==> src/rtl/connect4_pkg.sv <==
// rtl/connect4_pkg.sv - shared board sizes, controller states and winner codes
// Purpose: common types and constants for the Connect4 turn controller slice.
// Ports: none (package).
package connect4_pkg;

   localparam int ROWS      = 6;
   localparam int COLS      = 7;
   localparam int MAX_MOVES = ROWS * COLS;

   typedef enum logic [2:0] {
      S_IDLE      = 3'd0,
      S_TURN      = 3'd1,
      S_AUTO      = 3'd2,
      S_CHECK     = 3'd3,
      S_GAME_OVER = 3'd4
   } ctrl_state_t;

   localparam logic [1:0] W_NONE = 2'b00;
   localparam logic [1:0] W_P0   = 2'b01;
   localparam logic [1:0] W_P1   = 2'b10;
   localparam logic [1:0] W_DRAW = 2'b11;

endpackage

==> src/rtl/turn_timer.sv <==
// rtl/turn_timer.sv - per-turn prescaler plus seconds down-counter
// Purpose: counts clk cycles into seconds and counts the turn down to zero.
// Ports:
//   clk, reset   clock, synchronous active-high reset
//   load         reload sec_left=TURN_SECS and clear the prescaler
//   run          advance the prescaler this cycle
//   sec_left     seconds remaining (registered)
//   expire       combinational: this cycle's wrap takes sec_left from 1 to 0
module turn_timer #(
   parameter int CYCLES_PER_SEC = 50_000_000,
   parameter int TURN_SECS      = 10
) (
   input  logic       clk,
   input  logic       reset,
   input  logic       load,
   input  logic       run,
   output logic [3:0] sec_left,
   output logic       expire
);

   localparam int             PW     = $clog2(CYCLES_PER_SEC);
   localparam logic [PW-1:0]  P_LAST = PW'(CYCLES_PER_SEC - 1);

   logic [PW-1:0] prescaler;
   logic          wrap;

   assign wrap   = (prescaler == P_LAST);
   assign expire = run && wrap && (sec_left == 4'd1);

   always_ff @(posedge clk) begin
      if (reset) begin
         prescaler <= '0;
         sec_left  <= 4'd0;
      end else if (load) begin
         prescaler <= '0;
         sec_left  <= 4'(TURN_SECS);
      end else if (run) begin
         if (wrap) begin
            prescaler <= '0;
            // hold at zero rather than wrapping round to 15
            if (sec_left != 4'd0)
               sec_left <= sec_left - 4'd1;
         end else begin
            prescaler <= prescaler + 1'b1;
         end
      end
   end

endmodule

==> src/rtl/connect4_turn_controller.sv <==
// rtl/connect4_turn_controller.sv - Connect4 turn sequencer, timeout and result latch
// Purpose: gates the player unit, times each turn, forces an automatic move on
// timeout, triggers the win checker after each move and latches the result.
// Ports:
//   clk, reset                      clock, synchronous active-high reset
//   start, FT, check_done, win      game start, turn finished, checker result
//   enable, jugador                 player unit enable and current player
//   auto_move, check_start          single-cycle command pulses
//   game_over, winner               final result (00 none, 01 p0, 10 p1, 11 draw)
//   move_count, sec_left            tokens placed, seconds left in this turn
module connect4_turn_controller #(
   parameter int   CYCLES_PER_SEC = 50_000_000,
   parameter int   TURN_SECS      = 10,
   parameter int   MAX_MOVES      = connect4_pkg::MAX_MOVES,
   parameter logic FIRST_PLAYER   = 1'b0
) (
   input  logic       clk,
   input  logic       reset,
   input  logic       start,
   input  logic       FT,
   input  logic       check_done,
   input  logic       win,
   output logic       enable,
   output logic       jugador,
   output logic       auto_move,
   output logic       check_start,
   output logic       game_over,
   output logic [1:0] winner,
   output logic [5:0] move_count,
   output logic [3:0] sec_left
);

   import connect4_pkg::*;

   localparam logic [5:0] MC_MAX = 6'(MAX_MOVES);

   ctrl_state_t state;
   logic        start_ok;
   logic        next_turn;
   logic        tmr_load;
   logic        tmr_run;
   logic        tmr_expire;

   assign start_ok  = start && ((state == S_IDLE) || (state == S_GAME_OVER));
   assign next_turn = (state == S_CHECK) && check_done && !win && (move_count != MC_MAX);
   assign tmr_load  = start_ok || next_turn;
   // FT freezes the timer on its own edge so a simultaneous wrap cannot expire
   assign tmr_run   = (state == S_TURN) && !FT;

   turn_timer #(
      .CYCLES_PER_SEC (CYCLES_PER_SEC),
      .TURN_SECS      (TURN_SECS)
   ) u_timer (
      .clk      (clk),
      .reset    (reset),
      .load     (tmr_load),
      .run      (tmr_run),
      .sec_left (sec_left),
      .expire   (tmr_expire)
   );

   always_ff @(posedge clk) begin
      if (reset) begin
         state       <= S_IDLE;
         enable      <= 1'b0;
         jugador     <= FIRST_PLAYER;
         auto_move   <= 1'b0;
         check_start <= 1'b0;
         game_over   <= 1'b0;
         winner      <= W_NONE;
         move_count  <= 6'd0;
      end else begin
         auto_move   <= 1'b0;
         check_start <= 1'b0;
         case (state)
            S_IDLE, S_GAME_OVER: begin
               if (start_ok) begin
                  state      <= S_TURN;
                  enable     <= 1'b1;
                  jugador    <= FIRST_PLAYER;
                  game_over  <= 1'b0;
                  winner     <= W_NONE;
                  move_count <= 6'd0;
               end
            end
            S_TURN, S_AUTO: begin
               if (FT) begin
                  state       <= S_CHECK;
                  enable      <= 1'b0;
                  check_start <= 1'b1;
                  if (move_count != MC_MAX)
                     move_count <= move_count + 6'd1;
               end else if ((state == S_TURN) && tmr_expire) begin
                  state     <= S_AUTO;
                  auto_move <= 1'b1;
               end
            end
            S_CHECK: begin
               if (check_done) begin
                  if (win) begin
                     state     <= S_GAME_OVER;
                     game_over <= 1'b1;
                     winner    <= jugador ? W_P1 : W_P0;
                  end else if (move_count == MC_MAX) begin
                     state     <= S_GAME_OVER;
                     game_over <= 1'b1;
                     winner    <= W_DRAW;
                  end else begin
                     state   <= S_TURN;
                     enable  <= 1'b1;
                     jugador <= ~jugador;
                  end
               end
            end
            default: begin
               state  <= S_IDLE;
               enable <= 1'b0;
            end
         endcase
      end
   end

endmodule

==> config.mk <==
export PLATFORM = asap7
export DESIGN_NAME = connect4_turn_controller
export DESIGN_NICKNAME = d
export VERILOG_FILES = /design/src/rtl/connect4_pkg.sv /design/src/rtl/turn_timer.sv /design/src/rtl/connect4_turn_controller.sv
export SDC_FILE = /design/constraint.sdc
export NUM_CORES = 1
export LEC_CHECK = 0
export BUFFER_PORTS_ARGS = -buffer_cell BUFx2_ASAP7_75t_R
export CORE_MARGIN = 1
export CORE_UTILIZATION = 23
export CORNER = TC
export DETAILED_ROUTE_END_ITERATION = 7
export HOLD_SLACK_MARGIN = 15.0
export PLACE_DENSITY_LB_ADDON = 0.12
export SETUP_SLACK_MARGIN = 50.0
export SLEW_MARGIN = 10
export SYNTH_ARGS = -nofsm -noshare
export SYNTH_HDL_FRONTEND = slang
export SYNTH_SLANG_ARGS = --single-unit
==> constraint.sdc <==
# times in ps, capacitances in fF
create_clock -name clk -period 560 [get_ports clk]
set_input_delay 0 -clock clk [delete_from_list [all_inputs] [get_ports clk]]
set_output_delay 0 -clock clk [all_outputs]
set_load 5 [all_outputs]
Yosys cells after proc, flatten, opt, wreduce, memory -nomap -nowiden
Cells that the tools add are included.
{ "totals": {"ff_bits": 46, "out_inout_bits": 17, "elab_cells": 102} }
{ "classes": {"addsub": 3, "eq_ne": 16, "mux": 39, "n_bitwise": 2, "reduce_logical": 31} }
{ "op_table": {"columns": ["op", "n"], "rows": [
  ["26-bit by 1-bit adder with 26-bit output (second input constant)", 1],
  ["26-bit == test (second input constant)", 1],
  ["26-bit 2-to-1 mux", 1],
  ["3-bit 2-to-1 mux", 6],
  ["6-bit 2-to-1 mux", 3],
  ["4-bit 2-to-1 mux", 4],
  ["1-bit 2-to-1 mux", 14],
  ["2-bit != test (second input constant)", 6],
  ["6-bit one-hot mux with 2 select lines", 1],
  ["2-bit 2-to-1 mux", 5],
  ["5-bit AND reduction", 2],
  ["2-bit nonzero test", 5],
  ["3-bit one-hot mux with 3 select lines", 1],
  ["3-bit AND reduction", 3],
  ["1-bit logical AND", 8],
  ["4-bit AND reduction", 2],
  ["2-bit OR reduction", 4],
  ["6-bit by 1-bit adder with 6-bit output (second input constant)", 1],
  ["3-bit by 2-bit == test with 1-bit output (second input constant)", 2],
  ["6-bit == test (second input constant)", 1],
  ["6-bit != test (second input constant)", 1],
  ["4-bit by 1-bit == test with 1-bit output (second input constant)", 1],
  ["1-bit one-hot mux with 2 select lines", 2],
  ["2-bit one-hot mux with 2 select lines", 1],
  ["12 further kinds", 15]
]} }

Depth between registers and ports, before layout
Gate-level depths: netlist of the first run.
{ "logic_depth": {"ltp_word": 8, "mapped_depth": 9, "ltp_nobuf": 6} }

By module
Synthesis of the first run repeated with hierarchy kept, for this count alone.
{ "unflattened": {"hier_cells": 300, "area_unflattened_um2": 38.302} }
{ "modules_own_cells": {"columns": ["mod", "instances", "cells_per_inst", "area_per_inst_um2", "seq_area_each_um2"], "rows": [
  ["turn_timer", 1, 180, 23.109, 8.748],
  ["connect4_turn_controller", 1, 120, 15.192, 4.666]
]} }

Worst setup path after synthesis of the first run
OpenSTA, ideal clock, no wires.
{ "synth_timing": {"kind": "register to register", "startpoint": "register u_timer.prescaler[0]", "endpoint": "register u_timer.prescaler[24]", "t_arrival_ps": 319.4, "required_ps": 545.0, "slack_ps": 225.6, "path_stages_with_launch": 8, "path_buffers": 1, "synth_period_minus_slack_ps": 334.4, "cell_sequence": "DFFHQNx1 OR4x1 OR5x1 BUFx6f OR5x1 OR5x1 XNOR2x1 AND2x4"} }
{ "synth_between": {"elab_chain_cells": 2, "word_cells_on_any_way": 3, "cone_classes": "add/sub: 1; eq/ne: 1; mux: 1"} }
{ "synth_rtl": {"columns": ["element", "line_no", "text"], "rows": [
  ["start: declaration", "turn_timer.sv:24", "logic [PW-1:0] prescaler;"],
  ["start signal: assignment", "turn_timer.sv:44", "prescaler <= prescaler + 1'b1;"],
  ["26-bit by 1-bit adder with 26-bit output / 26-bit == test (equally long branches)", "turn_timer.sv:44, turn_timer.sv:27", null],
  ["26-bit 2-to-1 mux *", "turn_timer.sv:38", "if (wrap) begin"]
]} }
Mark *: on every way between the ends. The rest lies on a longest branch, timed or not.
A chain may end at the register's enable or synchronous reset.

Worst setup path after layout of the first run
{ "layout_timing": {"startpoint": "register state[1]", "endpoint": "register u_timer.prescaler[15]"} }
{ "layout_between": {"elab_chain_cells": 6, "word_cells_on_any_way": 12, "cone_classes": "eq/ne: 3; reduce/logical: 9"} }
{ "layout_rtl": {"columns": ["element", "line_no", "text"], "rows": [
  ["start: declaration", "connect4_turn_controller.sv:37", "ctrl_state_t state;"],
  ["start signal: assignment", "connect4_turn_controller.sv:64", "state <= S_IDLE;"],
  ["start signal: assignment", "connect4_turn_controller.sv:78", "state <= S_TURN;"],
  ["start signal: assignment", "connect4_turn_controller.sv:88", "state <= S_CHECK;"],
  ["3-bit by 2-bit == test with 1-bit output", "connect4_turn_controller.sv:45", "assign next_turn = (state == S_CHECK) && check_done && !win && (move_count != MC_MAX);"],
  ["1-bit logical AND (3 in series)", "connect4_turn_controller.sv:45", null],
  ["1-bit logical OR", "connect4_turn_controller.sv:46", "assign tmr_load = start_ok || next_turn;"],
  ["2-bit OR reduction (no source line)", null, null]
]} }
Several ways; a longest one is shown, not always the timed one.

==> results.md, run 1 <==
* Worst-Skew Late Latency at 59 ps
* Min Tclk post-route at 366 ps
* Max-Cap Viols at 0
* Core area at 144 um2
* Layout cell share with drive strength beyond 1 at 0.348
* P_sw at 0.0941 mW
* Via-to-Cell Ratio at 5.85
* Vias at 2301
* Most common library cell in the layout ignoring fill and taps: DFFHQNx1
* Row count at 44
* HPWL Detailed at 475 um
* Mapped Cells at 262
* Largest net degree at the start of global routing at 18
* Internal power at 0.178 mW
* WP data arrival at 418 ps
* Pleak at 35.0 nW
* Sequential share of the synthesized area at 0.396
* Yosys warns at 1
* Top cells by area, synth: DFFHQNx1, XNOR2x2, AND3x1
* Area delta synth->final at 17.8%
* Mapped Area at 33.9 um2
* WL/cell at 1.66 um
* Maximum VDD drop at 1.60 mV
* CTS clk-pin slew, worst paths at 27 ps
* Distinct cells, synth at 29
* Synth async-reset ratio at 0
* H-tree Lvls at 2
* Max Buffers Root-to-Sink at 2
* Number of synthesized register bits at 46
* Fill cell count at 679
* Power share of the clock group at 0.240
* Final setup viols at 0
* Synth area leader: DFFHQNx1
* Setup_tns at 0 ps
* Sw Ratio at 0.345
* Sequential share of power at 0.436
* Worst Path Max Fanout at 12
* Hold Path Class: in2reg
* Register area at 13.4 um2
* Layout Utilization at 0.278
* Global Route Usage Sum at 0.0426
* Final Cycle Share at 0.654
* DRT Pass-1 Iters at 2
* Initial DRC Count at 31
* TritonCTS Buffers at 5
* Unrepaired setup endpoints after global routing: no
* Clock sinks at 46
* Most frequent cells in the layout: DFFHQNx1, BUFx2, INVx1
* Worst Tran Pin Value at 136 ps
* # diodes at 0
* Starting density of the core at 0.236
* Post-CTS Setup Repair Bufs at 0
* Number of remaining DRC errors at 0
* First-pass GRT wire length at 1.08 mm
* Avg Cell Area, Syn at 0.129 um2
* Logic pwr share at 0.324
* Setup crit end kind: flop
* Pins over their slew limit at 0
* Worst path required time at 612 ps
* Vias in the first global route at 2282
* Syn_nets at 268
* # port buffers at 22
* Final WL at 654 um
* Die span in x at 14.1 um
* Clock Skew at 3.75 ps
* Most used flip-flop cell after synthesis: DFFHQNx1
* Multi-input gate area at 18.6 um2
* IO Pins at 23
* CTS tree: built
* PD cells at 6820 nW/um2
* Aggregate global routing overflow at 0
* Die ar. at 200 um2
* Nets at 310
* Synth top area share at 0.396
* Endpoints failing hold at 0
* Post-DRT Antenna Nets at 0
* Clock root buffer: BUFx4
* Maximum clock rate at 2730 MHz
* Die Y at 14.1 um
* GP Congestion at 0.519
* Outcome: completed
* Critical setup path kind: reg2reg
* Setup crit start kind: flop
* Rel. slew slack at 0.576
sequential cells by signal, summed over array words and instances, names as in the netlist:
register and flops:
state 3, check_start 1, auto_move 1, jugador 1, move_count 6, u_timer.sec_left 4
winner 2, game_over 1, enable 1, u_timer.prescaler 26
metrics by stage:
step | cells | total power, mW | setup WS [ps] | cell area (um2) | hold slack (ps)
2_1_floorplan | 262 | 0.197 | 226 | 33.9 | 1.85
3_3_place_gp | 366 | 0.209 | 197 | 37.6 | 33.8
3_5_place_dp | 366 | 0.208 | 196 | 37.6 | 32.3
4_1_cts | 393 | 0.276 | 194 | 39.9 | 15.4
5_1_grt | 393 | 0.283 | 178 | 39.9 | 18.5
6_report | 393 | 0.272 | 194 | 39.9 | 17.0
power by group through the flow:
stage	logic [mW]	registers, mW	clock network (mW)
2_1_floorplan	0.0796	0.117	0
3_3_place_gp	0.0862	0.123	0
3_5_place_dp	0.0852	0.123	0
4_1_cts	0.0892	0.119	0.0680
5_1_grt	0.0932	0.119	0.0702
6_report	0.0883	0.119	0.0654
worst max-delay path, stage by stage, from the launching register on:
cell,delay [ps]
DFFHQNx1,83
INVx1,25
OR5x1,74
OR2x2,41
NOR2x1,25
OR3x1,75
NOR2x1,30
cells in the mapped netlist, types with 2 or more instances:
| cell | instances |
|---|---|
| OA211x2 | 2 |
| NOR2x1 | 20 |
| AND5x1 | 2 |
| XNOR2x1 | 2 |
| OR5x1 | 5 |
| OA21x2 | 13 |
| AOI21x1 | 6 |
| OR4x1 | 15 |
| AND2x2 | 7 |
| NAND2x1 | 16 |
| OR2x2 | 17 |
| AOI211x1 | 2 |
| DFFHQNx1 | 46 |
| AND3x1 | 22 |
| INVx1 | 31 |
| BUFx2 | 4 |
| OAI21x1 | 6 |
| AO21x1 | 4 |
| AND4x1 | 2 |
| OR3x1 | 17 |
| XNOR2x2 | 15 |
kinds of logic after synthesis:
| group | count (synthesis) | synth area share |
|---|---|---|
| AND/OR/NAND/NOR | 124 | 0.335 |
| flip-flops | 46 | 0.396 |
| AO/OA/AOI/OAI | 37 | 0.128 |
| buffers and inverters | 37 | 0.0555 |
| XOR/XNOR | 18 | 0.0860 |
timing repair:
action / CTS / global route
hold endpoints to repair: 21 / 0
endpoints found under the setup margin: 0 / 0
hold buffers: 19 / 0
resized for setup: 0 / 0
area by class of cell:
class | count | area share
flip-flops and latches | 46 | 0.336
inverters | 31 | 0.0340
repair buffers | 41 | 0.0748
clock buffers | 7 | 0.0230
clock inverters | 1 | 0.00183
well taps | 88 | 0.0643
multi-input cells | 179 | 0.466
layer usage:
metal  wire length (um)  vias to the layer above  track usage
M1                    -                      970            -
M2                  290                     1247       0.0938
M3                  315                       66       0.0845
M4                   30                       18       0.0157
M5                   17                        0       0.0137
M6                    0                        0            0
M7                    0                        -            0
worst paths after layout:
kind / startpoint / endpoint / slack (ps) / cells after the start
max: state[1] / u_timer.prescaler[15] / 194 / 6
min: win / winner[1] / 17 / 6
max reg2reg: state[1] / u_timer.prescaler[15] / 194 / 6
min reg2reg: u_timer.prescaler[3] / u_timer.prescaler[3] / 66 / 2
(Power assumes the default switching activity.)
==> inputs of run 2 (changes only) <==
==> constraint.sdc (replaced) <==
# times in ps, capacitances in fF
create_clock -name clk -period 310 [get_ports clk]
set_input_delay 0 -clock clk [delete_from_list [all_inputs] [get_ports clk]]
set_output_delay 0 -clock clk [all_outputs]
set_load 5 [all_outputs]
==> run 2 against run 1 <==
The run now ends with setup timing unresolved. Critical path depth up 1. Global-route usage is 0.46 points higher. Clock skew is 0.46 ps higher. Sequential cell count unchanged. Via count is 10% higher. Sequential share of layout area fell by 4.3 points. Utilization grew 4.1 points. Clock power rose by 46%. Design area grew 15%.
==> results.md, run 2 (synthesis results as in run 1) <==
* Clock root buffer: BUFx4
* Final setup viols at 3 (+3)
* Via-to-Cell Ratio at 5.64 (-3.7%)
* Endpoints failing hold at 0 (unchanged)
* Unrepaired setup endpoints after global routing: yes
* Worst-Skew Late Latency at 59 ps (about the same)
* WP data arrival at 366 ps (-52 ps)
* Final Cycle Share at 1.01 (+0.353)
* Core area at 144 um2 (unchanged)
* Post-DRT Antenna Nets at 0 (unchanged)
* Crit path cell chain: OR4x1 -> OR5x1 -> BUFx3 -> OR4x1 -> OA21x2 -> OR2x2 -> OA211x2
* IO Pins at 23 (unchanged)
* Hold slack at 20.4 ps (+3.40 ps)
* Worst Path Max Fanout at 5 (-7)
* Pins over their slew limit at 0 (unchanged)
* Worst path most repeated cell: OR4x1
* Row count at 44 (unchanged)
* Maximum VDD drop at 2.21 mV (+38%)
* WL/cell at 1.60 um (-4.1%)
* Area delta synth->final at 35.0%
* Power, Total at 0.530 mW (+95%)
* PnR worst setup slack at -2.10 ps (-196 ps)
* Aggregate global routing overflow at 0 (unchanged)
* CTS clk-pin slew, worst paths at 27 ps (about the same)
* # diodes at 0 (unchanged)
* # port buffers at 22 (unchanged)
* Setup_tns at -2.64 ps (-2.64 ps)
* Most common library cell in the layout ignoring fill and taps: BUFx3
* Die ar. at 200 um2 (unchanged)
* CTS tree: built
* H-tree Lvls at 2 (unchanged)
* HPWL Detailed at 521 um (+9.7%)
* CP delay by family, top: simple AND/OR/NAND/NOR gates
* Worst Tran Pin Value at 57.2 ps (-78.5 ps)
* Vias at 2537 (+10%)
* Number of remaining DRC errors at 0 (unchanged)
* Vias in the first global route at 2480 (+8.7%)
* TritonCTS Buffers at 5 (unchanged)
* Post-route cell area at 45.8 um2 (+15%)
* Max-Cap Viols at 0 (unchanged)
* DRT Pass-1 Iters at 3 (+1)
* CP startpoint: u_timer.prescaler[2]
* PD cells at 11600 nW/um2 (+70%)
* Failing checks: setup timing
* Clock sinks at 46 (unchanged)
* Rel. slew slack at 0.821 (+0.245)
* Initial DRC Count at 27 (-13%)
* Min Tclk post-route at 312 ps (-54.0 ps)
* Max FFs per register at 26 (unchanged)
* Setup WS pre-CTS at -18.4 ps (-215 ps)
* Clock Skew at 4.21 ps (+0.464 ps)
* Die span in x at 14.1 um (unchanged)
* Largest net degree at the start of global routing at 14 (-4)
* Final WL at 718 um (+9.8%)
* Maximum clock rate at 3200 MHz (+17%)
* Hold Path Class: in2reg
* Critical path's slowest cell: DFFHQNx1
* Global Route Usage Sum at 0.0473 (+0.00463)
* Worst R2R Start: u_timer.prescaler[2]
* Most frequent cells in the layout: BUFx3, DFFHQNx1, BUFx2
* Placed instance area at 41.4 um2 (+10%)
* Most flops, register: u_timer.prescaler
* Setup crit start kind: flop
* Setup crit end kind: flop
* GP Congestion at 0.509 (-1.9%)
* First-pass GRT wire length at 1.17 mm (+8.1%)
* Layout cell share with drive strength beyond 1 at 0.475 (+0.128)
* Buf/Inv on CP at 1 (unchanged)
* Nets at 368 (+19%)
* Biggest regs: u_timer.prescaler (26), move_count (6), u_timer.sec_left (4)
* Outcome: complete, but fails checks
* Crit-path max cell delay at 57 ps (-25 ps)
* Starting density of the core at 0.236 (unchanged)
* Hold_sp: reset
* Reg2Reg Setup Slack at -2 ps (-196 ps)
* Die Y at 14.1 um (unchanged)
* Max Buffers Root-to-Sink at 2 (unchanged)
* Pleak at 46.9 nW (+34%)
* Critical setup path kind: reg2reg
* Worst path required time at 364 ps (-248 ps)
-- run 2: cell types whose count changed in the layout (fill, tap and decap cells not counted), sizes merged --
cell,previous run,this run
BUF,48,105
-- run 2: worst paths after layout --
path,cells after the start,endpoint
worst max-delay path,7,state[0]
worst min-delay path,5,winner[0]
worst max register to register,7,state[0]
worst min register to register,2,u_timer.prescaler[3]
-- run 2: per-stage QoR --
stage / utilization / cells
finish: 0.319 / 450
CTS: 0.309 / 438
global route: 0.319 / 450
floorplan: - / 262
global placement: 0.288 / 406
detailed placement: 0.288 / 406
-- run 2: where the power goes --
part / switching [mW] / internal (mW)
Sequential: 0.00761 / 0.197
Clock: 0.0588 / 0.0367
Combinational: 0.116 / 0.114
Total: 0.182 / 0.348
-- run 2: repair_timing --
action | in CTS | in global routing
cloned | 1 | 0
endpoints found under the hold margin | 45 | 1
hold buffers | 15 | 1
pin swaps | 29 | 13
endpoints found under the setup margin | 40 | 43
setup buffers | 9 | 11
gates resized for setup | 3 | 10
-- run 2: cell type report --
cell class,instances,area [um2]
fillers,698,97.9
multi-input cells,179,19.1
flip-flops and latches,46,13.4
repair buffers,99,8.60
well taps,88,2.57
inverters,31,1.39
clock buffers,6,0.627
clock inverters,1,0.0729
-- run 2: worst min-delay path: stages --
cell,delay (ps)
BUFx2,13
BUFx2,16
BUFx2,24
BUFx2,30
AOI21x1,10
-- run 2: metal layers --
layer  track usage  wire [um]  up-vias
M6               0          0        0
M4          0.0177         30       17
M5          0.0160         18        0
M2           0.106        318     1378
M1               -          -     1086
M7               0          0        -
M3          0.0915        351       56
==> inputs of run 3 (changes only) <==
--- a/config.mk
+++ b/config.mk
@@ -6,7 +6,7 @@
 export NUM_CORES = 1
 export LEC_CHECK = 0
 export BUFFER_PORTS_ARGS = -buffer_cell BUFx2_ASAP7_75t_R
-export CORE_MARGIN = 1
+export CORE_MARGIN = 1.5
 export CORE_UTILIZATION = 23
 export CORNER = TC
 export DETAILED_ROUTE_END_ITERATION = 7
@@ -16,4 +16,6 @@
 export SLEW_MARGIN = 10
 export SYNTH_ARGS = -nofsm -noshare
 export SYNTH_HDL_FRONTEND = slang
+export SYNTH_HIERARCHICAL = 1
+export SYNTH_MINIMUM_KEEP_SIZE = 0
 export SYNTH_SLANG_ARGS = --single-unit
==> run 3 against run 2 <==
The run still ends with setup timing unresolved. Power up 22%. Wire length up 25%. Sequential power up 2%. Synthesized cell count up 15%. Global-route usage down 0.30 points. Area after synthesis up 13%. Combinational power up 46%. Hold slack worse by 1.4 ps. Die area up 26%. Non-clock buffer count down 9. Design area up 6.8%. Clock power up 6%. Critical path type unchanged. Highest routed layer unchanged.
==> results.md, run 3 <==
* Outcome: complete, but fails checks
* Failing checks: setup timing
* IO Pins at 23 (unchanged)
* First-pass GRT wire length at 1.40 mm (+20%)
* Die span in x at 15.9 um (+12%)
* Clock Skew at 4.27 ps (+0.0563 ps)
* Most frequent cells in the layout: DFFHQNx1, BUFx3, BUFx2
* Maximum VDD drop at 3.12 mV (+41%)
* Post-DRT Antenna Nets at 0 (unchanged)
* CTS clk-pin slew, worst paths at 27 ps (about the same)
* Nets at 388 (+5.4%)
* Via-to-Cell Ratio at 6.36 (+13%)
* Die ar. at 253 um2 (+26%)
* HPWL Detailed at 633 um (+21%)
* Hold_sp: start
* Starting density of the core at 0.235 (-0.00115)
* Core area at 163 um2 (+13%)
* # diodes at 0 (unchanged)
* Clock root buffer: BUFx4
* Setup WS pre-CTS at -43.4 ps (-25.0 ps)
* Worst R2R Start: state[0]
* Top cells by area, synth: DFFHQNx1, AND3x1, OR3x1
* Area delta synth->final at 27.7%
* Pleak at 47.1 nW (+0.41%)
* Maximum clock rate at 2920 MHz (-9.0%)
* Hold Path Class: in2reg
* Setup crit start kind: flop
* Most common library cell in the layout ignoring fill and taps: DFFHQNx1
* Biggest regs: u_timer/prescaler (26), move_count (6), u_timer/sec_left (4)
* Number of remaining DRC errors at 0 (unchanged)
* Yosys warns at 33 (+32)
* Mapped Area at 38.3 um2 (+13%)
* Rel. slew slack at 0.797 (-0.0238)
* Critical path's slowest cell: DFFHQNx1
* Endpoints failing hold at 0 (unchanged)
* # port buffers at 22 (unchanged)
* PnR worst setup slack at -32.8 ps (-30.7 ps)
* Synth top area share at 0.350 (-0.0453)
* Largest net degree at the start of global routing at 16 (+2)
* Final Cycle Share at 1.11 (+0.0992)
* Syn_nets at 306 (+14%)
* Mapped Cells at 300 (+15%)
* Crit path cell chain: INVx2 -> AND4x2 -> INVx2 -> OR5x1 -> NOR3x2 -> AND4x1 -> AND5x1 -> OR3x1 -> AO21x1 -> AND4x1 -> AOI211x1
* WL/cell at 1.89 um (+18%)
* PD cells at 13200 nW/um2 (+14%)
* Die Y at 15.9 um (+12%)
* Synth area leader: DFFHQNx1
* Layout cell share with drive strength beyond 1 at 0.428 (-0.0469)
* Non-filler cells in the finished layout at 477 (+6.0%)
* Worst path required time at 366 ps (+2 ps)
* R2R Path End: state[0]
* Synth async-reset ratio at 0 (unchanged)
* Final WL at 901 um (+25%)
* Crit-path max cell delay at 60 ps (+3 ps)
* GP Congestion at 0.522 (+2.5%)
* Inst Count DP at 441 (+8.6%)
* Worst Path Max Fanout at 2 (-3)
* TritonCTS Buffers at 5 (unchanged)
* Synth top cells by count: DFFHQNx1, INVx1, AND3x1
* CTS tree: built
* Max Buffers Root-to-Sink at 2 (unchanged)
* Setup_tns at -394 ps (-392 ps)
* Global Route Usage Sum at 0.0443 (-0.00301)
* Unrepaired setup endpoints after global routing: yes
* Final setup viols at 22 (+19)
* Distinct cells, synth at 39 (+34%)
* Max FFs per register at 26 (unchanged)
* Worst Reg-to-Reg Cells at 11 (+4)
* Min Tclk post-route at 343 ps (+30.7 ps)
* H-tree Lvls at 2 (unchanged)
* Avg Cell Area, Syn at 0.128 um2 (-1.4%)
* WP data arrival at 399 ps (+33 ps)
* Pins over their slew limit at 0 (unchanged)
* Hold depth at 5 (unchanged)
* Most used flip-flop cell after synthesis: DFFHQNx1
* Most frequent cell after synthesis: DFFHQNx1
* Number of synthesized register bits at 46 (unchanged)
* Sequential share of the synthesized area at 0.350 (-0.0453)
* Worst Tran Pin Value at 64.8 ps (+7.61 ps)
* Vias in the first global route at 2866 (+16%)
* Max-Cap Viols at 0 (unchanged)
* Worst-Skew Late Latency at 60 ps (about the same)
* Worst Hold End: state[1]
* Aggregate global routing overflow at 0 (unchanged)
* Vias at 3036 (+20%)
* Reg2Reg Setup Slack at -33 ps (-31 ps)
* Row count at 47 (+6.8%)
* Most flops, register: u_timer/prescaler
* Clock sinks at 46 (unchanged)
* DRT Pass-1 Iters at 3 (unchanged)
* Critical setup path kind: reg2reg
* Initial DRC Count at 37 (+37%)
* Setup crit end kind: flop
run 3: cell families (layout without fill, tap and decap cells):
| family | after synthesis | in the layout | synth area share |
|---|---|---|---|
| AND/OR/NAND/NOR | 131 | 132 | 0.326 |
| AO/OA/AOI/OAI | 65 | 66 | 0.210 |
| buffers and inverters | 51 | 132 | 0.0849 |
| flip-flops | 46 | 46 | 0.350 |
| XOR/XNOR | 6 | 6 | 0.0255 |
| adder cells (fa/ha/maj) | 1 | 1 | 0.00343 |
run 3: layout make-up:
cell class	count	area (um2)
clock inverter	2	0.146
multi-input combinational	205	22.5
fill	760	114
clock buffer	6	0.627
inverter	34	1.57
tap	94	2.74
sequential	46	13.4
timing repair buffer	90	7.89
run 3: repair_timing:
action	in CTS	in global routing
setup endpoints to repair	33	41
resized for setup	10	8
pin swaps	9	13
hold buffers	15	0
cloned	2	1
hold endpoints to repair	16	0
setup buffers	3	7
run 3: through the flow:
step           hold slack [ps]   util  power (mW)  instance area, um2
6_report                  19.1  0.300       0.646                48.9
5_1_grt                   19.0  0.300       0.672                48.9
4_1_cts                   16.9  0.293       0.606                47.8
3_5_place_dp              40.7  0.277       0.480                45.2
3_3_place_gp              40.6  0.277       0.483                45.2
2_1_floorplan            -4.31      -       0.438                38.9
run 3: worst max path at each step:
stage | depth (start not counted) | endpoint | slack [ps] | from
floorplan | 13 | state[0] | -103 | state[0]
global placement | 11 | state[0] | -40 | state[0]
detailed placement | 11 | state[0] | -43 | state[0]
CTS | 11 | state[0] | -34 | state[0]
global route | 11 | state[0] | -48 | state[0]
finish | 11 | state[0] | -33 | state[0]
run 3: critical path: cells and delay by family (launching register included):
kind / cells / cell delay (ps)
flops: 1 / 60
simple gates: 7 / 225
buf+inv: 2 / 20
compound gates: 2 / 35
run 3: routing by layer:
metal / GRT usage / routed length, um
M2: 0.0932 / 379
M3: 0.0964 / 471
M4: 0.0114 / 35
M5: 0.0116 / 16
M6: 0 / 0
M7: 0 / 0
run 3: power by group:
part | internal, mW | switching, mW
combinational | 0.161 | 0.175
clock | 0.0380 | 0.0632
sequential | 0.200 | 0.00914
total | 0.399 | 0.247
